Note: the PDK is modified. The flow below ran on IHP SG13G2 with a modified .lib file, in which the cells' delays, pin capacitances and power were randomly rescaled. The results are therefore not those of the original IHP SG13G2. The other PDK files (.lef, .gds, wire RC) are unchanged.

[src/rtl/branch_resolve_queue.sv]
// branch_resolve_queue: in-order queue of fetched branch predictions, resolved oldest-first
// into predictor/BTB update bundles plus mispredict flush and redirect.
module branch_resolve_queue #(
    parameter int DEPTH = 8,
    parameter int PTR_W = $clog2(DEPTH)
) (
    input  logic             i_clk,
    input  logic             i_rst,
    input  logic             i_push_valid,
    input  logic [31:0]      i_push_pc,
    input  logic             i_push_prd_taken,
    input  logic [31:0]      i_push_prd_target,
    output logic             o_full,
    input  logic             i_res_valid,
    input  logic             i_res_taken,
    input  logic [31:0]      i_res_target,
    output logic             o_br_update_en,
    output logic             o_br_update_valid,
    output logic             o_br_update_taken,
    output logic [31:0]      o_br_update_pc,
    output logic [31:0]      o_br_update_target,
    output logic             o_flush,
    output logic [31:0]      o_redirect_pc,
    output logic [PTR_W:0]   o_count,
    output logic [1:0]       o_err
);
    localparam logic [0:0] ST_RUN   = 1'b0;
    localparam logic [0:0] ST_FLUSH = 1'b1;
    localparam logic [PTR_W:0] L_FULL = (PTR_W+1)'(DEPTH);

    logic [31:0]      r_pc  [DEPTH];
    logic             r_pt  [DEPTH];
    logic [31:0]      r_tgt [DEPTH];
    logic [PTR_W-1:0] r_wr_ptr;
    logic [PTR_W-1:0] r_rd_ptr;
    logic [PTR_W:0]   r_count;
    logic [0:0]       r_state;
    logic             r_upd_en;
    logic             r_upd_taken;
    logic [31:0]      r_upd_pc;
    logic [31:0]      r_upd_target;
    logic             r_flush;
    logic [31:0]      r_redirect;
    logic [1:0]       r_err;

    logic        w_run;
    logic        w_full;
    logic        w_empty;
    logic        w_res_acc;
    logic        w_mispred;
    logic        w_push_acc;
    logic        w_overflow;
    logic        w_underflow;
    logic [31:0] w_head_pc;
    logic        w_head_pt;
    logic [31:0] w_head_tgt;

    assign w_run       = (r_state == ST_RUN);
    assign w_full      = (r_count == L_FULL);
    assign w_empty     = (r_count == '0);
    assign w_head_pc   = r_pc[r_rd_ptr];
    assign w_head_pt   = r_pt[r_rd_ptr];
    assign w_head_tgt  = r_tgt[r_rd_ptr];
    assign w_res_acc   = i_res_valid & w_run & ~w_empty;
    assign w_mispred   = (w_head_pt != i_res_taken) | (i_res_taken & w_head_pt & (w_head_tgt != i_res_target));
    // A pop in the same cycle frees a slot, but a mispredicting pop squashes the younger push.
    assign w_push_acc  = i_push_valid & w_run & ~(w_res_acc & w_mispred) & (~w_full | w_res_acc);
    assign w_overflow  = i_push_valid & w_run & w_full & ~w_res_acc;
    assign w_underflow = i_res_valid & w_run & w_empty;

    always_ff @(posedge i_clk) begin
        if (w_push_acc) begin
            r_pc[r_wr_ptr]  <= i_push_pc;
            r_pt[r_wr_ptr]  <= i_push_prd_taken;
            r_tgt[r_wr_ptr] <= i_push_prd_target;
        end
    end

    always_ff @(posedge i_clk) begin
        if (i_rst) begin
            r_wr_ptr <= '0;
            r_rd_ptr <= '0;
            r_count  <= '0;
            r_state  <= ST_RUN;
        end else if (w_res_acc && w_mispred) begin
            r_wr_ptr <= '0;
            r_rd_ptr <= '0;
            r_count  <= '0;
            r_state  <= ST_FLUSH;
        end else begin
            r_wr_ptr <= w_push_acc ? r_wr_ptr + PTR_W'(1) : r_wr_ptr;
            r_rd_ptr <= w_res_acc ? r_rd_ptr + PTR_W'(1) : r_rd_ptr;
            r_count  <= r_count + (PTR_W+1)'(w_push_acc) - (PTR_W+1)'(w_res_acc);
            r_state  <= ST_RUN;
        end
    end

    always_ff @(posedge i_clk) begin
        if (i_rst) begin
            r_upd_en     <= 1'b0;
            r_upd_taken  <= 1'b0;
            r_upd_pc     <= '0;
            r_upd_target <= '0;
            r_flush      <= 1'b0;
            r_redirect   <= '0;
            r_err        <= '0;
        end else begin
            r_upd_en <= w_res_acc;
            r_flush  <= w_res_acc & w_mispred;
            r_err    <= r_err | {w_underflow, w_overflow};
            if (w_res_acc) begin
                r_upd_taken  <= i_res_taken;
                r_upd_pc     <= w_head_pc;
                r_upd_target <= i_res_target;
            end
            if (w_res_acc && w_mispred)
                r_redirect <= i_res_taken ? i_res_target : w_head_pc + 32'd4;
        end
    end

    assign o_full             = w_full;
    assign o_count            = r_count;
    assign o_br_update_en     = r_upd_en;
    assign o_br_update_valid  = r_upd_en;
    assign o_br_update_taken  = r_upd_taken;
    assign o_br_update_pc     = r_upd_pc;
    assign o_br_update_target = r_upd_target;
    assign o_flush            = r_flush;
    assign o_redirect_pc      = r_redirect;
    assign o_err              = r_err;
endmodule

[config.mk]
export PLATFORM = ihp-sg13g2
export DESIGN_NAME = branch_resolve_queue
export DESIGN_NICKNAME = d
export VERILOG_FILES = /design/src/rtl/branch_resolve_queue.sv
export SDC_FILE = /design/constraint.sdc
export NUM_CORES = 1
export LEC_CHECK = 0
export ABC_AREA = 1
export BUFFER_PORTS_ARGS = -buffer_cell sg13g2_buf_2
export CORE_ASPECT_RATIO = 0.8
export CORE_MARGIN = 24
export CORE_UTILIZATION = 30
export CTS_CLUSTER_DIAMETER = 120
export DETAILED_ROUTE_END_ITERATION = 10
export GPL_TIMING_DRIVEN = 0
export HOLD_SLACK_MARGIN = 0.06
export LIB_FILES = /design/modified/sg13g2_stdcell_typ_1p20V_25C.lib
export PLACE_DENSITY = 0.51
export SETUP_SLACK_MARGIN = 0.3
export SLEW_MARGIN = 10
export SYNTH_ARGS = -nofsm -noshare
export SYNTH_HDL_FRONTEND = slang
export SYNTH_SLANG_ARGS = --single-unit
export TNS_END_PERCENT = 5
[constraint.sdc]
create_clock -name i_clk -period 2.7 [get_ports i_clk]
set_clock_uncertainty 0.2 [all_clocks]
set_input_delay 0.405 -clock i_clk [delete_from_list [all_inputs] [get_ports i_clk]]
set_output_delay 0.405 -clock i_clk [all_outputs]
set_load 0.02 [all_outputs]
[ihp-sg13g2_excerpts/config.mk]
# Excerpt of ihp-sg13g2/config.mk
# The design's config.mk overrides what is set with ?=.
export DONT_USE_CELLS += \
sg13g2_lgcp_1 \
sg13g2_sighold \
sg13g2_slgcp_1 \
sg13g2_dfrbp_2
export CORE_MARGIN ?= 17.5
export PLACE_DENSITY ?= 0.65
export MIN_ROUTING_LAYER    ?= Metal2
export MAX_ROUTING_LAYER    ?= Metal5
[ihp-sg13g2_excerpts/tech.lef]
# Excerpt of ihp-sg13g2/lef/sg13g2_tech.lef
LAYER Metal2
  TYPE ROUTING ;
  DIRECTION VERTICAL ;
  PITCH 0.48 ;
  WIDTH 0.20 ;
END Metal2
LAYER Metal3
  TYPE ROUTING ;
  DIRECTION HORIZONTAL ;
  PITCH 0.42 ;
  WIDTH 0.20 ;
END Metal3
LAYER Metal4
  TYPE ROUTING ;
  DIRECTION VERTICAL ;
  PITCH 0.48 ;
  WIDTH 0.20 ;
END Metal4
LAYER Metal5
  TYPE ROUTING ;
  DIRECTION HORIZONTAL ;
  PITCH 0.42 ;
  WIDTH 0.20 ;
END Metal5
# Excerpt of ihp-sg13g2/lef/sg13g2_stdcell.lef
SITE CoreSite
  CLASS CORE ;
  SIZE 0.48 BY 3.78 ;
END CoreSite
[ihp-sg13g2_excerpts/setRC.tcl]
# Excerpt of ihp-sg13g2/setRC.tcl
# kohm/um and pF/um, for estimates until the routed wires are extracted.
set_layer_rc -layer Metal2 -resistance 2.53519E-03 -capacitance 1.69121E-04
set_layer_rc -layer Metal3 -resistance 1.54329E-03 -capacitance 1.82832E-04
set_layer_rc -layer Metal4 -resistance 6.31424E-04 -capacitance 1.66454E-04
set_layer_rc -layer Metal5 -resistance 6.84051E-04 -capacitance 8.57431E-05
set_wire_rc -signal -resistance 2.07259E-03 -capacitance 1.73072E-04
set_wire_rc -clock -resistance 2.48603E-03 -capacitance 1.44812E-04
[ihp-sg13g2_excerpts/modified/cells.lib]
/* modified .lib (not the original values) */
/* Excerpt of the modified library that the flow read. Cells: for some kinds of gate, the type with
   the most total area after synthesis of run 1. Some cells of the worst setup path after synthesis
   of run 1 are included. Some of that path's arcs have their delay table, with only the index
   points near the path's slews and loads. Further tables are examples, with their first few index
   points only. Everything else is left out. */
/* /design/modified/sg13g2_stdcell_typ_1p20V_25C.lib (modified) */
library (sg13g2_stdcell_typ_1p20V_25C) {
  delay_model : table_lookup;
  capacitive_load_unit (1,pf);
  leakage_power_unit : "1pW";
  time_unit : "1ns";
  voltage_unit : "1V";
  nom_voltage : 1.2;
  power_lut_template (POWER_7x7ds1) {
    variable_1 : input_transition_time;
    variable_2 : total_output_net_capacitance;
  }
  lu_table_template (TIMING_DELAY_7x7ds1) {
    variable_1 : input_net_transition;
    variable_2 : total_output_net_capacitance;
  }
  power_lut_template (passive_POWER_7x1ds1) {
    variable_1 : input_transition_time;
  }
  cell (sg13g2_a21oi_1) {
    area : 9.072;
    cell_leakage_power : 206.059;
    pin (Y) {
      direction : "output";
      function : "!((A1*A2)+B1)";
      max_capacitance : 0.3;
      timing () {
        related_pin : "A1";
        timing_sense : negative_unate;
        timing_type : combinational;
        cell_rise (TIMING_DELAY_7x7ds1) {
          index_1 ("0.0186, 0.0966");
          index_2 ("0.001, 0.0234");
          values ( \
            "0.0469102, 0.178703", \
            "0.0726478, 0.211162" \
          );
        }
      }
    }
    pin (A1) {
      direction : "input";
      capacitance : 0.00204947;
    }
    pin (A2) {
      direction : "input";
      capacitance : 0.00207365;
    }
    pin (B1) {
      direction : "input";
      capacitance : 0.00195724;
    }
  }
  cell (sg13g2_buf_1) {
    area : 7.2576;
    cell_leakage_power : 276.896;
    pin (X) {
      direction : "output";
      function : "A";
      max_capacitance : 0.3;
    }
    pin (A) {
      direction : "input";
      capacitance : 0.00196915;
    }
  }
  cell (sg13g2_buf_4) {
    area : 14.5152;
    pin (X) {
      direction : "output";
      function : "A";
      max_capacitance : 1.2;
      timing () {
        related_pin : "A";
        timing_sense : positive_unate;
        timing_type : combinational;
        cell_fall (TIMING_DELAY_7x7ds1) {
          index_1 ("0.0186, 0.0966, 0.174");
          index_2 ("0.001, 0.0936");
          values ( \
            "0.0399645, 0.0810534", \
            "0.0639009, 0.105635", \
            "0.079696, 0.122765" \
          );
        }
      }
    }
    pin (A) {
      direction : "input";
      capacitance : 0.00322087;
    }
  }
  cell (sg13g2_dfrbpq_1) {
    area : 48.9888;
    cell_leakage_power : 1051.66;
    pin (Q) {
      direction : "output";
      function : "IQ";
      max_capacitance : 0.3;
      timing () {
        related_pin : "CLK";
        timing_sense : non_unate;
        timing_type : rising_edge;
        cell_fall (TIMING_DELAY_7x7ds1) {
          index_1 ("0.0186, 0.0966");
          index_2 ("0.001, 0.0234, 0.039");
          values ( \
            "0.123428, 0.167294, 0.194985", \
            "0.153515, 0.197482, 0.225282" \
          );
        }
      }
    }
    pin (CLK) {
      direction : "input";
      capacitance : 0.00254811;
      internal_power () {
        rise_power (passive_POWER_7x1ds1) {
          index_1 ("0.0186, 0.0966");
          values ( \
            "0.0082851, 0.00799537" \
          );
        }
      }
    }
    pin (D) {
      direction : "input";
      capacitance : 0.00130605;
    }
    pin (RESET_B) {
      direction : "input";
      capacitance : 0.00467973;
    }
    ff (IQ,IQN) {
      clear : "RESET_B'";
      clocked_on : "CLK";
      next_state : "D";
    }
  }
  cell (sg13g2_inv_1) {
    area : 5.4432;
    cell_leakage_power : 100.805;
    pin (Y) {
      direction : "output";
      function : "!(A)";
      max_capacitance : 0.3;
    }
    pin (A) {
      direction : "input";
      capacitance : 0.00206456;
    }
  }
  cell (sg13g2_inv_16) {
    area : 34.4736;
    pin (Y) {
      direction : "output";
      function : "!(A)";
      max_capacitance : 4.8;
      timing () {
        related_pin : "A";
        timing_sense : negative_unate;
        timing_type : combinational;
        cell_rise (TIMING_DELAY_7x7ds1) {
          index_1 ("0.0186, 0.0966");
          index_2 ("0.001, 0.3744");
          values ( \
            "0.0203435, 0.0945863", \
            "0.0357184, 0.1397" \
          );
        }
      }
    }
    pin (A) {
      direction : "input";
      capacitance : 0.0313492;
    }
  }
  cell (sg13g2_mux2_1) {
    area : 18.144;
    cell_leakage_power : 556.726;
    pin (X) {
      direction : "output";
      function : "(!S*A0)+(S*A1)";
      max_capacitance : 0.3;
      timing () {
        related_pin : "A0";
        timing_sense : positive_unate;
        timing_type : combinational;
        cell_rise (TIMING_DELAY_7x7ds1) {
          index_1 ("0.0186, 0.0966");
          index_2 ("0.001, 0.0234");
          values ( \
            "0.0839835, 0.159055", \
            "0.121735, 0.19716" \
          );
        }
      }
    }
    pin (A0) {
      direction : "input";
      capacitance : 0.00230786;
    }
    pin (A1) {
      direction : "input";
      capacitance : 0.00239423;
    }
    pin (S) {
      direction : "input";
      capacitance : 0.00419176;
    }
  }
  cell (sg13g2_nand2_1) {
    area : 7.2576;
    cell_leakage_power : 118.619;
    pin (Y) {
      direction : "output";
      function : "!(A*B)";
      max_capacitance : 0.3;
      internal_power () {
        related_pin : "B";
        rise_power (POWER_7x7ds1) {
          index_1 ("0.0186, 0.0966");
          index_2 ("0.001, 0.0234, 0.039");
          values ( \
            "0.00197569, 0.00212513, 0.00210013", \
            "0.00182118, 0.00198725, 0.00199251" \
          );
        }
      }
    }
    pin (A) {
      direction : "input";
      capacitance : 0.00216445;
    }
    pin (B) {
      direction : "input";
      capacitance : 0.00223359;
    }
  }
  cell (sg13g2_nand2_2) {
    area : 10.8864;
    pin (Y) {
      direction : "output";
      function : "!(A*B)";
      max_capacitance : 0.6;
      timing () {
        related_pin : "A";
        timing_sense : negative_unate;
        timing_type : combinational;
        cell_rise (TIMING_DELAY_7x7ds1) {
          index_1 ("0.0186, 0.0966");
          index_2 ("0.001, 0.0468");
          values ( \
            "0.0167647, 0.0710883", \
            "0.031957, 0.106069" \
          );
        }
      }
    }
    pin (A) {
      direction : "input";
      capacitance : 0.00419372;
    }
    pin (B) {
      direction : "input";
      capacitance : 0.00428485;
    }
  }
  cell (sg13g2_nor2_1) {
    area : 7.2576;
    cell_leakage_power : 138.482;
    pin (Y) {
      direction : "output";
      function : "!(A+B)";
      max_capacitance : 0.3;
    }
    pin (A) {
      direction : "input";
      capacitance : 0.00255417;
    }
    pin (B) {
      direction : "input";
      capacitance : 0.00245201;
    }
  }
  cell (sg13g2_nor2_2) {
    area : 10.8864;
    pin (Y) {
      direction : "output";
      function : "!(A+B)";
      max_capacitance : 0.3;
      timing () {
        related_pin : "A";
        timing_sense : negative_unate;
        timing_type : combinational;
        cell_rise (TIMING_DELAY_7x7ds1) {
          index_1 ("0.0186, 0.0966, 0.174");
          index_2 ("0.001, 0.0234, 0.039");
          values ( \
            "0.0401825, 0.108327, 0.154591", \
            "0.0639827, 0.139636, 0.186712", \
            "0.0760822, 0.163945, 0.213767" \
          );
        }
      }
      timing () {
        related_pin : "B";
        timing_sense : negative_unate;
        timing_type : combinational;
        cell_rise (TIMING_DELAY_7x7ds1) {
          index_1 ("0.0186, 0.0966, 0.174, 0.3294");
          index_2 ("0.001, 0.0234, 0.039");
          values ( \
            "0.0316821, 0.101304, 0.147874", \
            "0.0526166, 0.135907, 0.183524", \
            "0.0633889, 0.164845, 0.216674", \
            "0.0783282, 0.209097, 0.272021" \
          );
        }
      }
    }
    pin (A) {
      direction : "input";
      capacitance : 0.00487479;
    }
    pin (B) {
      direction : "input";
      capacitance : 0.00470763;
    }
  }
  cell (sg13g2_o21ai_1) {
    area : 9.072;
    cell_leakage_power : 165.898;
    pin (Y) {
      direction : "output";
      function : "!((A1+A2)*B1)";
      max_capacitance : 0.3;
      timing () {
        related_pin : "A2";
        timing_sense : negative_unate;
        timing_type : combinational;
        cell_fall (TIMING_DELAY_7x7ds1) {
          index_1 ("0.0186, 0.0966, 0.174");
          index_2 ("0.001, 0.0234");
          values ( \
            "0.026346, 0.0895609", \
            "0.041919, 0.113056", \
            "0.0504318, 0.132427" \
          );
        }
      }
      internal_power () {
        related_pin : "B1";
        rise_power (POWER_7x7ds1) {
          index_1 ("0.0186, 0.0966");
          index_2 ("0.001, 0.0234");
          values ( \
            "0.00124282, 0.0016197", \
            "0.00113027, 0.00144649" \
          );
        }
      }
    }
    pin (A1) {
      direction : "input";
      capacitance : 0.00256238;
    }
    pin (A2) {
      direction : "input";
      capacitance : 0.00253886;
    }
    pin (B1) {
      direction : "input";
      capacitance : 0.00243932;
    }
  }
  cell (sg13g2_tiehi) {
    area : 7.2576;
    cell_leakage_power : 83.0345;
    pin (L_HI) {
      direction : "output";
      function : "1";
    }
  }
  cell (sg13g2_xnor2_1) {
    area : 14.5152;
    cell_leakage_power : 296.046;
    pin (Y) {
      direction : "output";
      function : "!(A^B)";
      max_capacitance : 0.3;
      timing () {
        related_pin : "A";
        timing_sense : non_unate;
        timing_type : combinational;
        cell_rise (TIMING_DELAY_7x7ds1) {
          index_1 ("0.0186, 0.0966");
          index_2 ("0.001, 0.0234, 0.039");
          values ( \
            "0.042429, 0.145404, 0.215551", \
            "0.0639115, 0.170495, 0.240926" \
          );
        }
      }
    }
    pin (A) {
      direction : "input";
      capacitance : 0.00489096;
    }
    pin (B) {
      direction : "input";
      capacitance : 0.00442683;
    }
  }
}
# results with the modified .lib
======== Cells and area after synthesis of run 1, for the excerpt's cell types ========
instances and area
  library cell                   number  area (um^2)
  dfrbpq_1                       634     31,058.9
  o21ai_1                        1,026   9,307.9
  nand2_1                        626     4,543.3
  a21oi_1                        256     2,322.4
  inv_1                          376     2,046.6
  buf_1                          226     1,640.2
  mux2_1                         47      852.8
  xnor2_1                        39      566.1
  nor2_1                         68      493.5
  buf_4                          17      246.8
  nor2_2                         15      163.3
  inv_16                         2       68.9
  nand2_2                        6       65.3
  tiehi                          1       7.3
  types not in the excerpt (15)  153     1,750.9
  all cells                      3,492   55,134.2

======== Slew, load and delay along the worst setup path after synthesis of run 1 ========
Ideal clock, no wire load.
launch
  path type ............................... register to register
  clock arrival at the launching flip-flop .. 0.0000 ns
arc by arc
  library cell   arc       edge in and out  slew at the input (ns)  fanout  load capacitance (pF)  cell delay (ns)  arrival at the output (ns)
  dfrbpq_1       CLK -> Q  rise -> fall     0.0000                  1       0.0146                 0.1428           0.1428
  buf_16         A -> X    fall -> fall     0.0428                  7       0.0627                 0.0548           0.1976
  inv_16         A -> Y    fall -> rise     0.0181                  8       0.0396                 0.0279           0.2256
  buf_16         A -> X    rise -> rise     0.0204                  10      0.0348                 0.0407           0.2662
  nor2_2         B -> Y    rise -> fall     0.0145                  1       0.0049                 0.0239           0.2902
  nor2_2         A -> Y    fall -> rise     0.0220                  1       0.0027                 0.0464           0.3365
  o21ai_1        A2 -> Y   rise -> fall     0.0323                  1       0.0041                 0.0381           0.3746
  nand2_2        A -> Y    fall -> rise     0.0306                  4       0.0121                 0.0330           0.4076
  nand3_1        B -> Y    rise -> fall     0.0327                  1       0.0031                 0.0580           0.4657
  buf_4          A -> X    fall -> fall     0.0425                  3       0.0086                 0.0507           0.5163
  nor2_2         B -> Y    fall -> rise     0.0146                  4       0.0111                 0.0617           0.5780
  nand4_1        A -> Y    rise -> fall     0.0652                  1       0.0031                 0.0736           0.6516
  (+4 left out)  -         -                -                       -       -                      -                -
  nand4_1        A -> Y    rise -> fall     0.0717                  2       0.0090                 0.1156           1.0721
  nor2b_2        A -> Y    fall -> rise     0.1147                  3       0.0089                 0.0824           1.1545
  nand4_1        A -> Y    rise -> fall     0.0719                  2       0.0090                 0.1157           1.2701
  nor2b_2        A -> Y    fall -> rise     0.1147                  3       0.0089                 0.0824           1.3525
  nand4_1        A -> Y    rise -> fall     0.0719                  2       0.0090                 0.1153           1.4678
  nor2_2         B -> Y    fall -> rise     0.1143                  3       0.0110                 0.0940           1.5618
  nand2_2        A -> Y    rise -> fall     0.0795                  3       0.0092                 0.0533           1.6151
  o21ai_1        A2 -> Y   fall -> rise     0.0410                  1       0.0042                 0.0599           1.6750
  inv_2          A -> Y    rise -> fall     0.0540                  1       0.0024                 0.0289           1.7040
  o21ai_1        A2 -> Y   fall -> rise     0.0175                  1       0.0043                 0.0543           1.7583
  nand2_2        A -> Y    rise -> fall     0.0530                  1       0.0041                 0.0365           1.7948
  nand2_2        A -> Y    fall -> rise     0.0259                  1       0.0013                 0.0186           1.8133
at the end point
  data arrival time ....................... 1.8133 ns
  data required time ...................... 2.4085 ns
  slack ................................... 0.5952 ns

# results with the modified .lib
==> impl_summary.md, run 1 <==
STA
Counting I/O delays and the setup requirement, the final critical path takes 2.895 ns. The number of failing hold endpoints at the final stage is 0. In the post-route analysis, the smallest setup slack over all paths is -0.1955 ns. Measured against its own limit, the worst slew margin works out to 84.90%. Setup repair after global routing could not meet its margin everywhere. The part of the cycle the worst path needs is 107.2%.

The achievable frequency is 345.4 MHz. The max-fanout violation count is 1. The final number of setup-violating endpoints is 521. The number of pins exceeding their max-slew limit in the final report is 0. Hold is met by 0.05875 ns. At the pin with the least slew margin, the transition time is 0.3787 ns.

Summed over all failing endpoints, the final setup total negative slack is -33.87 ns.

Clock network
TritonCTS built the clock tree. The H-tree was split into 4 levels. The later pin in the worst-skew pair is clocked with a latency of 0.20 ns.

After clock tree synthesis, the clock-pin slew on the worst setup and hold paths is 0.02 ns. The buffer cell driving the clock tree root is sg13g2_buf_16. The tree built by TritonCTS fans out to 634 sinks.

The total CTS buffers is 97. In this run the deepest clock path goes through 3 buffers.

Synth
The most frequent cell after synthesis is sg13g2_o21ai_1. The sequential share of the synthesized area is 56.33%. In this run the cell area of the synthesized design comes to 0.05513 mm2.

Ranked by total cell area, the synthesized netlist is headed by sg13g2_dfrbpq_1 56%, sg13g2_o21ai_1 17%, sg13g2_nand2_1 8.2%, sg13g2_a21oi_1 4.2%, sg13g2_inv_1 3.7%. The average instance in the mapped netlist occupies 15.79 um2. By count the netlist is led by 1026 x sg13g2_o21ai_1, 634 x sg13g2_dfrbpq_1, 626 x sg13g2_nand2_1, 376 x sg13g2_inv_1, 256 x sg13g2_a21oi_1. In this run the biggest area consumer among cell types represents 56.33% of the synthesized area. The synthesized design contains 634 register bits. For this run, the leading register cell type out of synthesis is sg13g2_dfrbpq_1. The cell type contributing the most total cell area after synthesis is sg13g2_dfrbpq_1.

The cell count after synthesis came out at 3492. Counting distinct cell types in the post-synthesis netlist gives 29. For this run, the number of Yosys warnings is 1.

Drt
The wire length after detailed routing is 196.6 mm. The via density per instance is 5.759. The average detailed-routed wire length per instance is 36.15 um. The number of detailed-route iterations in the first pass is 5. The detailed router finished its first iteration with 2050 violations. For this block, the via count after detailed routing is 31320. After detailed routing, the number of remaining DRC violations is 0. The detail route stage leaves a number of antenna-violating nets equal to 0.

Cells and area
Relative to the synthesized area, the layout overhead comes to 54.25%. Cells with a size suffix above 1 make up 15.50% of the layout. Cells fill 46.96% of the core in the end. After filler insertion, the fill cell instance count of the layout stands at 10645. Across the whole layout, storage elements account for 0.03106 mm2. The total area of multi-input combinational cells is 0.01978 mm2. In the final design database the tool counted 5539 nets.

Status
The checks that failed: fanout limit, setup timing. The run finished, with violations left.

Global route
The pin count of the biggest net entering global routing is 17. The global-route wire length before repair is 269.4 mm. The initial antenna violation count is 0.

The total grt overflow is 0. For this run, the total global-route usage over all layers was measured as 10.85%. The number of global-route vias before repair is 31276.

Die
The die is 527.3 um wide. The die covers 0.2275 mm2. The height of the chip is 431.4 um.

The number of well taps is 0. The number of top-level design ports is 209. The core region is 0.1811 mm2. The initialized floorplan defines 100 standard-cell rows. For this configuration, the core starts out at a cell density of 30.45%.

Worst setup path
The top fanout value on the critical path is 8. The cell occurring most often along the worst timing path is sg13g2_buf_1. The path type of the worst setup path is reg2reg. The arrival time of data at the critical path endpoint is 2.80 ns. The critical-path cell with the highest stage delay is sg13g2_buf_1. The critical path data required time is 2.61 ns. The cell family contributing the most delay on the critical path is buffers and inverters. In this design, the stage delay of the slowest critical-path cell is 0.19 ns. The worst path buffer plus inverter count is 15. The endpoint kind of the worst setup timing path is a register.

The critical path launch point type is a register.

Pwr
The areal power density over the cells is 348.9 mW/mm2. The internal cell power is 20.78 mW. Summed over all cells, the static leakage comes to 10550 nW. Registers are responsible for 43.5% of the overall power. The part of the power in combinational logic is 34.1%.

Of the total power, the share spent switching nets is 29.93%. The part of the total power dissipated in the clock network is 22.4%. Across the VDD grid, the largest voltage drop is 0.009983 V.

The switching component of the power is 8.880 mW.

Placement
The congestion estimate from routability-driven global placement came to 0.5373. The half-perimeter wire length after detailed placement is 143.5 mm. In this run the tool buffered the top-level ports with 206 buffer cells.

Flow run
Max-cap violations in this run came to 0.

Worst hold path
The worst hold path belongs to the class reg2reg.
final timing paths:
kind              start    endpoint  slack, ns  depth (start not counted)
min reg2reg  o_count[0]  o_count[0]       0.06                          2
min          o_count[0]  o_count[0]       0.06                          2
max            register  o_count[3]      -0.20                         31
max reg2reg    register  o_count[3]      -0.20                         31
repair_timing:
| action | CTS | global route |
|---|---|---|
| setup endpoints to repair | 590 | 577 |
| hold buffers | 583 | 0 |
| endpoints found under the hold margin | 583 | 0 |
| resized for setup | 700 | 310 |
| pin swaps | 58 | 45 |
| setup buffers | 150 | 42 |
layout by cell type, fill, tap and decap left out, types with 2 or more instances in the layout:
cell / instances
sg13g2_inv_16: 2
sg13g2_a21oi_2: 32
sg13g2_nand4_1: 16
sg13g2_dfrbpq_2: 2
sg13g2_dlygate4sd3_1: 583
sg13g2_nand2_1: 603
sg13g2_mux2_1: 47
sg13g2_buf_4: 118
sg13g2_nor3_2: 2
sg13g2_nor2b_2: 5
sg13g2_xor2_1: 8
sg13g2_nor2b_1: 7
sg13g2_inv_4: 2
sg13g2_a21o_1: 13
sg13g2_nand3_1: 26
sg13g2_buf_2: 302
sg13g2_nor2_1: 63
sg13g2_a21oi_1: 226
sg13g2_inv_2: 7
sg13g2_buf_1: 276
sg13g2_buf_16: 182
sg13g2_tiehi: 634
sg13g2_buf_8: 136
sg13g2_nor4_2: 4
sg13g2_nand2_2: 29
sg13g2_inv_1: 370
sg13g2_o21ai_1: 1026
sg13g2_xnor2_1: 39
sg13g2_dfrbpq_1: 632
sg13g2_nor2_2: 20
sg13g2_nand2b_1: 23
kinds of logic (layout without fill, tap and decap cells):
family / after synthesis / count (layout) / synth area share (%)
other: 1 / 635 / 0.01316
flip-flops: 634 / 634 / 56.33
AO/OA/AOI/OAI: 1297 / 1297 / 21.45
buffers and inverters: 666 / 1978 / 8.372
XOR/XNOR: 47 / 47 / 1.237
AND/OR/NAND/NOR: 800 / 800 / 11.05
multiplexers: 47 / 47 / 1.547
power by group through the flow:
stage	clock network [mW]	registers, mW	logic (mW)
after floorplan	0	13.0	3.51
after global placement	0	13.0	6.46
after detailed placement	0	13.0	6.84
after CTS	6.63	12.8	9.60
after global routing	6.99	13.1	11.0
final	6.66	12.9	10.1
flip-flops by register name (all words and copies together) (netlist names), named ones only:
register and cells:
o_br_update_en 1, o_br_update_pc 32, o_br_update_taken 1, o_br_update_target 32, o_count 4, o_err 2, o_redirect_pc 32, r_pc 256
r_pt 8, r_rd_ptr 3, r_state 1, r_tgt 256, r_wr_ptr 3
routing by layer:
metal / GRT usage (%) / up-vias / wire length [um]
Metal1: - / 15343 / -
Metal2: 22.81 / 14851 / 86410
Metal3: 20.23 / 1088 / 99920
Metal4: 0.5554 / 38 / 9826
Metal5: 0 / - / 422
metrics by stage:
step | power (mW) | area [um2] | instances | setup slack (ns)
2_1_floorplan | 16.55 | 59730 | 4125 | 0.5952
3_3_place_gp | 19.41 | 61600 | 4331 | -0.8413
3_5_place_dp | 19.83 | 63270 | 4562 | -1.877
4_1_cts | 29.05 | 82870 | 5394 | -0.1507
5_1_grt | 31.01 | 85040 | 5437 | -0.3610
6_report | 29.67 | 85040 | 5438 | -0.1955
worst min-delay path, delay by kind of cell (launching register included):
family | cells | cell delay (ns)
flops | 1 | 0.14
compound gates | 1 | 0.06
simple gates | 1 | 0.03
final cells by class:
cell class	instances	area share, %
sequential	634	36.53
tie	634	5.411
inverter	381	2.535
timing repair buffer	1213	21.10
antenna	1	0.006401
clock buffer	99	5.238
buffer	285	5.931
multi-input combinational	2191	23.26
Note: power is estimated with default switching activity, not from simulation.
==> inputs of run 2 (changes only) <==
==> constraint.sdc (replaced) <==
create_clock -name i_clk -period 3.08 [get_ports i_clk]
set_clock_uncertainty 0.2 [all_clocks]
set_input_delay 0.462 -clock i_clk [delete_from_list [all_inputs] [get_ports i_clk]]
set_output_delay 0.462 -clock i_clk [all_outputs]
set_load 0.02 [all_outputs]
# results with the modified .lib
==> impl_summary.md, run 2 (synthesized netlist as in run 1, its figures left out) <==
Status
Run status: finished with violations (unchanged). Violations in the final reports: fanout limit (was fanout limit, setup timing).

STA
The worst slew margin relative to its limit is 84.94% (was 84.90%). The part of the cycle the worst path needs was 93.90% (was 107.2%). Unrepaired setup endpoints after global routing: true (unchanged). The worst hold-check slack was 0.05937 ns (was 0.05875 ns). The final number of setup-violating endpoints is 0 (was 521). The number of pins exceeding their max-slew limit in the final report is 0 (unchanged). The post-layout worst setup margin is 0.1880 ns (was -0.1955 ns). The max-fanout violation count is 1 (unchanged). The achievable frequency is 345.8 MHz (was 345.4 MHz). The clock period minus final worst setup slack came to 2.892 ns (was 2.895 ns). The transition at the pin with the smallest max-transition slack was 0.3776 ns (was 0.3787 ns).

The number of failing hold endpoints at the final stage is 0 (unchanged).

Worst setup path
The worst path buffer plus inverter count came to 18 (was 15). The critical path data required time is 2.99 ns (was 2.61 ns). The critical path launch point type is a register (unchanged).

The critical-path cell with the highest stage delay was sg13g2_buf_1 (unchanged). The path type of the worst setup path is reg2reg (unchanged). The endpoint kind of the worst setup timing path is a register (unchanged). The cell occurring most often along the worst timing path is sg13g2_buf_1 (unchanged). The largest delay contributor family on the critical path is buffers and inverters (unchanged).

The top fanout value on the critical path is 8 (unchanged). The arrival time of data at the critical path endpoint came to 2.80 ns (about the same). The peak per-stage delay on the critical path is 0.24 ns (was 0.19 ns).

Clock network
The total CTS buffers is 97 (unchanged). The CTS tree is built (unchanged). The clock sink total is 634 (unchanged). The level count of the clock H-tree was 4 (unchanged). The buffer cell driving the clock tree root is sg13g2_buf_16 (unchanged). The clock insertion delay at the later pin of the skew report is 0.20 ns (about the same).

The clock-pin slew of the registers on the worst-case setup and hold paths is 0.02 ns (about the same). The buffer depth of the longest clock path was 3 (unchanged).

Pwr
The power share of the sequential group was 43.9% (was 43.5%). The switching share of power is 30.01% (was 29.93%). The part of the total power dissipated in the clock network is 22.7% (was 22.4%). The switching component of the power is 7.730 mW (was 8.880 mW).

The internal cell power is 18.02 mW (was 20.78 mW). The areal power density over the cells was 311.9 mW/mm2 (was 348.9 mW/mm2). The maximum resistive drop on vdd was 0.008835 V (was 0.009983 V). The reported leakage power was 10560 nW (was 10550 nW). The part of the power in combinational logic was 33.4% (was 34.1%).

Drt
The via density per instance is 5.741 (was 5.759). The number of remaining DRC errors came to 0 (unchanged). The wire length on Metal2 was 85.31 mm (was 86.41 mm). The starting DRC count in detailed routing is 1918 (was 2050). The number of detailed-route iterations in the first pass is 5 (unchanged). The Metal4 wire length is 9.139 mm (was 9.826 mm). The via count came to 31014 (was 31320). The wire length after detailed routing is 194.4 mm (was 196.6 mm).

The routed length on Metal3 is 99.53 mm (was 99.92 mm). The number of nets still failing antenna checks after routing was 0 (unchanged). The highest signal layer in the routed design is Metal5 (unchanged). The average detailed-routed wire length per instance is 35.98 um (was 36.15 um).

Cells and area
The final core area utilization is 45.61% (was 46.96%). The final instance area was 0.08259 mm2 (was 0.08504 mm2). The area growth from synthesis to final layout came to 49.79% (was 54.25%). The proportion of layout cells with a drive suffix above 1 is 13.57% (was 15.50%). Highest-count cells in the layout ignoring fill and taps: 1026 x sg13g2_o21ai_1, 634 x sg13g2_tiehi, 632 x sg13g2_dfrbpq_1, 608 x sg13g2_nand2_1, 583 x sg13g2_dlygate4sd3_1 (was 1026 x sg13g2_o21ai_1, 634 x sg13g2_tiehi, 632 x sg13g2_dfrbpq_1, 603 x sg13g2_nand2_1, 583 x sg13g2_dlygate4sd3_1). The net total in the final layout was 5503 (was 5539). The layout filler cell count came to 10899 (was 10645). The most common cell after layout, fill and taps aside is sg13g2_o21ai_1 (unchanged). Registers with the most flip-flops: r_pc x256, r_tgt x256 (unchanged).

Die
The die area is 0.2275 mm2 (unchanged). The area of the placeable core is 0.1811 mm2 (unchanged). The starting density of the core was 30.45% (unchanged). The total number of placement rows is 100 (unchanged). The number of top-level design ports is 209 (unchanged). The number of well taps is 0 (unchanged). The height of the chip is 431.4 um (unchanged).

The horizontal die dimension is 527.3 um (unchanged).

Placement
The count of buffers from port buffering is 206 (unchanged). The final RePlAce weighted congestion is 0.5373 (unchanged). The post-placement setup slack is -1.497 ns (was -1.877 ns). The cell area after placement is 0.06327 mm2 (unchanged). The half-perimeter wire length after detailed placement is 143.5 mm (unchanged).

Global route
The all-layer global routing usage is 10.75% (was 10.85%). The pin count of the biggest net entering global routing is 17 (unchanged). The total grt overflow is 0 (unchanged). The number of global-route vias before repair is 31101 (was 31276). The global-route wire length before repair is 267.3 mm (was 269.4 mm). The initial antenna violation count is 0 (unchanged).

Flow run
The total of max-cap violations was 0 (unchanged).

Worst hold path
The path class of the lowest-slack min-delay path is reg2reg (unchanged).
-- run 2: cell types whose count changed in the layout (fill, tap and decap cells not counted), moves of 5 or more --
| cell | delta |
|---|---|
| sg13g2_nand2_1 | +5 |
| sg13g2_buf_1 | +65 |
| sg13g2_buf_16 | -23 |
| sg13g2_buf_4 | -36 |
| sg13g2_buf_2 | +23 |
| sg13g2_nand2_2 | -5 |
| sg13g2_buf_8 | -65 |
-- run 2: what timing repair did --
| action | CTS | global route |
|---|---|---|
| hold buffers | 583 | 0 |
| gates resized for setup | 538 | 146 |
| pin swaps | 55 | 51 |
| setup buffers | 109 | 47 |
| setup endpoints to repair | 589 | 555 |
| endpoints found under the hold margin | 583 | 0 |
-- run 2: path summary, 6_finish.rpt --
path | startpoint | end | slack, ns | cells after the start
max | register | o_count[3] | 0.19 | 34
min | o_count[0] | o_count[0] | 0.06 | 2
max reg2reg | register | o_count[3] | 0.19 | 34
min reg2reg | o_count[0] | o_count[0] | 0.06 | 2
-- run 2: area by class of cell --
type / instances / area [um2] / share of cell area, %
flip-flops and latches: 634 / 31060 / 37.61
plain buffers: 285 / 4148 / 5.022
inverters: 381 / 2148 / 2.601
tie cells: 634 / 4601 / 5.571
multi-input cells: 2191 / 19750 / 23.91
repair buffers: 1177 / 16420 / 19.88
diodes: 1 / 5.443 / 0.006591
clock buffers: 99 / 4454 / 5.393
-- run 2: stage by stage --
stage | setup TNS (ns) | instances | total power [mW]
2_1_floorplan | 0 | 4125 | 14.51
3_3_place_gp | -177.74 | 4331 | 17.02
3_5_place_dp | -718.55 | 4562 | 17.38
4_1_cts | 0 | 5353 | 25.29
5_1_grt | 0 | 5401 | 26.94
6_report | 0 | 5402 | 25.76
-- run 2: per-layer routing --
layer / global-route usage, % / vias to the layer above
Metal5: 0.07219 / -
Metal4: 0.5279 / 25
Metal3: 20.03 / 1029
Metal2: 22.59 / 14712
Metal1: - / 15248
-- run 2: power groups by stage --
stage          registers (mW)  logic [mW]  clock network, mW
3_3_place_gp             11.4        5.66                  0
3_5_place_dp             11.4        5.99                  0
5_1_grt                  11.4        9.37               6.13
4_1_cts                  11.2        8.23               5.81
6_report                 11.3        8.59               5.86
2_1_floorplan            11.4        3.08                  0
-- run 2: worst reg2reg max path: cells and delay by family (launching register included) --
kind,cells,stage delay (ns)
and+or+nand+nor,9,0.73
DFF,1,0.15
AOI/OAI and AO/OA,4,0.42
xor gates and xnor gates,3,0.27
buffers and inverters,18,1.06
==> inputs of run 3 (changes only) <==
--- a/config.mk
+++ b/config.mk
@@ -16,6 +16,7 @@
 export HOLD_SLACK_MARGIN = 0.06
 export LIB_FILES = /design/modified/sg13g2_stdcell_typ_1p20V_25C.lib
 export PLACE_DENSITY = 0.51
+export REMOVE_ABC_BUFFERS = 1
 export SETUP_SLACK_MARGIN = 0.3
 export SLEW_MARGIN = 10
 export SYNTH_ARGS = -nofsm -noshare
==> constraint.sdc (replaced) <==
create_clock -name i_clk -period 3.08 [get_ports i_clk]
set_clock_uncertainty 0.2 [all_clocks]
set_input_delay 0.308 -clock i_clk [delete_from_list [all_inputs] [get_ports i_clk]]
set_output_delay 0.308 -clock i_clk [all_outputs]
set_load 0.02 [all_outputs]
# results with the modified .lib
==> impl_summary.md, run 3 (synthesized netlist as in run 1, its figures left out) <==
Placement
The post-placement setup slack was -1.125 ns (was -1.497 ns). The half-perimeter wire length after detailed placement is 117.3 mm (was 143.5 mm). The cell area after placement was 0.06201 mm2 (was 0.06327 mm2). The final RePlAce weighted congestion was 0.4876 (was 0.5373). The count of buffers from port buffering is 208 (was 206).

Worst setup path
The arrival time of data at the critical path endpoint is 3.01 ns (was 2.80 ns). The peak per-stage delay on the critical path is 0.14 ns (was 0.24 ns). The critical path data required time is 2.99 ns (about the same). The endpoint kind of the worst setup timing path is a register (unchanged).

The critical-path cell with the highest stage delay is sg13g2_dfrbpq_1 (was sg13g2_buf_1). The critical path launch point type is a register (unchanged). The top fanout value on the critical path came to 8 (unchanged).

The largest delay contributor family on the critical path is buffers and inverters (unchanged). The cell occurring most often along the worst timing path is sg13g2_buf_1 (unchanged). The path type of the worst setup path is reg2reg (unchanged).

The worst path buffer plus inverter count came to 48 (was 18).

Die
The horizontal die dimension came to 527.3 um (unchanged). The number of well taps came to 0 (unchanged). The number of top-level design ports is 209 (unchanged). The total number of placement rows came to 100 (unchanged). The die area is 0.2275 mm2 (unchanged).

The height of the chip is 431.4 um (unchanged). The starting density of the core was 30.45% (unchanged). The area of the placeable core came to 0.1811 mm2 (unchanged).

Drt
The wire length after detailed routing was 163.6 mm (was 194.4 mm). The via count is 29514 (was 31014). The via density per instance was 5.550 (was 5.741).

The average detailed-routed wire length per instance was 30.77 um (was 35.98 um). The starting DRC count in detailed routing is 1599 (was 1918). The number of remaining DRC errors is 0 (unchanged).

The number of nets still failing antenna checks after routing is 0 (unchanged). The number of detailed-route iterations in the first pass is 5 (unchanged).

STA
The transition at the pin with the smallest max-transition slack is 0.3522 ns (was 0.3776 ns). The final number of setup-violating endpoints came to 1 (was 0). The worst hold-check slack is 0.06429 ns (was 0.05937 ns). The post-layout worst setup margin is -0.02424 ns (was 0.1880 ns). The number of failing hold endpoints at the final stage is 0 (unchanged). The max-fanout violation count was 1 (unchanged). The setup total negative slack is -0.02424 ns (was 0 ns). The clock period minus final worst setup slack is 3.104 ns (was 2.892 ns). Unrepaired setup endpoints after global routing: true (unchanged). The part of the cycle the worst path needs is 100.8% (was 93.90%). The achievable frequency is 322.1 MHz (was 345.8 MHz).

The number of pins exceeding their max-slew limit in the final report is 0 (unchanged). The worst slew margin relative to its limit is 85.95% (was 84.94%).

Cells and area
The area growth from synthesis to final layout was 45.21% (was 49.79%). Highest-count cells in the layout ignoring fill and taps: 1026 x sg13g2_o21ai_1, 634 x sg13g2_tiehi, 633 x sg13g2_dfrbpq_1, 614 x sg13g2_nand2_1, 602 x sg13g2_dlygate4sd3_1 (was 1026 x sg13g2_o21ai_1, 634 x sg13g2_tiehi, 632 x sg13g2_dfrbpq_1, 608 x sg13g2_nand2_1, 583 x sg13g2_dlygate4sd3_1). Registers with the most flip-flops: r_pc x256, r_tgt x256 (unchanged). The most common cell after layout, fill and taps aside was sg13g2_o21ai_1 (unchanged). The layout filler cell count is 10923 (was 10899). The final instance area came to 0.08006 mm2 (was 0.08259 mm2). The count of antenna diodes in the layout is 0 (was 1). The proportion of layout cells with a drive suffix above 1 is 12.88% (was 13.57%).

The net total in the final layout is 5421 (was 5503).

Status
Violations in the final reports: fanout limit, setup timing (was fanout limit). Run status: finished with violations (unchanged).

Pwr
The reported leakage power is 10630 nW (was 10560 nW). The maximum resistive drop on vdd is 0.007102 V (was 0.008835 V). The areal power density over the cells was 309.2 mW/mm2 (was 311.9 mW/mm2).

Global route
The initial antenna violation count was 2 (was 0). The all-layer global routing usage is 9.063% (was 10.75%). The global-route wire length before repair is 232.6 mm (was 267.3 mm). The total grt overflow came to 0 (unchanged). The pin count of the biggest net entering global routing is 17 (unchanged). The number of global-route vias before repair was 29565 (was 31101).

Flow run
The total of max-cap violations is 0 (unchanged).

Clock network
The buffer depth of the longest clock path was 3 (unchanged). The level count of the clock H-tree is 4 (unchanged). The CTS tree is built (unchanged). The clock insertion delay at the later pin of the skew report is 0.20 ns (about the same). The clock-pin slew of the registers on the worst-case setup and hold paths came to 0.02 ns (about the same). The buffer cell driving the clock tree root is sg13g2_buf_16 (unchanged). The total CTS buffers is 97 (unchanged). The clock sink total came to 634 (unchanged).

Worst hold path
The path class of the lowest-slack min-delay path is reg2reg (unchanged).
## run 3: changes by cell type in the layout (fill, tap and decap cells not counted), sizes merged
cell         previous run  this run
inv                   381       382
buf                   978       875
antennanp               1         0
dlygate4sd3           583       602
## run 3: area by class of cell
class                      count  area, um2  share of cell area, %
sequential                   634      31060                  38.80
inverter                     381       2154                  2.690
clock inverter                 1      18.14                0.02266
clock buffer                  97       4400                  5.496
tie                          634       4601                  5.747
multi-input combinational   2191      19630                  24.51
timing repair buffer        1380      18200                  22.73
## run 3: where the power goes
group / switching [mW] / total (mW) / internal [mW]
registers: 0.545 / 11.3 / 10.7
logic: 4.04 / 7.69 / 3.65
clock network: 2.42 / 5.79 / 3.36
total: 7.01 / 24.8 / 17.7
## run 3: stage by stage
step                      std cells  utilization (%)  power (mW)
final                          5318            44.21       24.75
after detailed placement       4444            34.25       16.77
after CTS                      5276            43.07       24.48
after floorplan                3840                -       14.32
after global placement         4048            32.66       16.59
after global routing           5318            44.21       26.10
## run 3: worst min-delay path: cells and delay by family, from the launching register on
kind | cells | cell delay (ns)
flops | 1 | 0.15
compound gates | 2 | 0.09
## run 3: routing by layer
layer / routed length (um) / global-route usage [%]
Metal2: 81970 / 21.20
Metal3: 74880 / 15.26
Metal4: 6613 / 0.3941
Metal5: 156 / 0
## run 3: final timing paths
kind / startpoint / end / slack [ns] / cells after the start
setup reg to reg: register / o_redirect_pc[8] / -0.02 / 59
hold / removal: o_br_update_target[14] / o_br_update_target[14] / 0.06 / 2
hold reg to reg: o_br_update_target[14] / o_br_update_target[14] / 0.06 / 2
setup / recovery: register / o_redirect_pc[8] / -0.02 / 59
## run 3: timing repair
action / 4_1_cts / 5_1_grt
pin swaps: 28 / 44
gates cloned: 0 / 0
setup endpoints to repair: 566 / 562
gates resized for setup: 214 / 357
setup buffers: 132 / 42
hold buffers: 602 / 0
hold endpoints to repair: 585 / 0
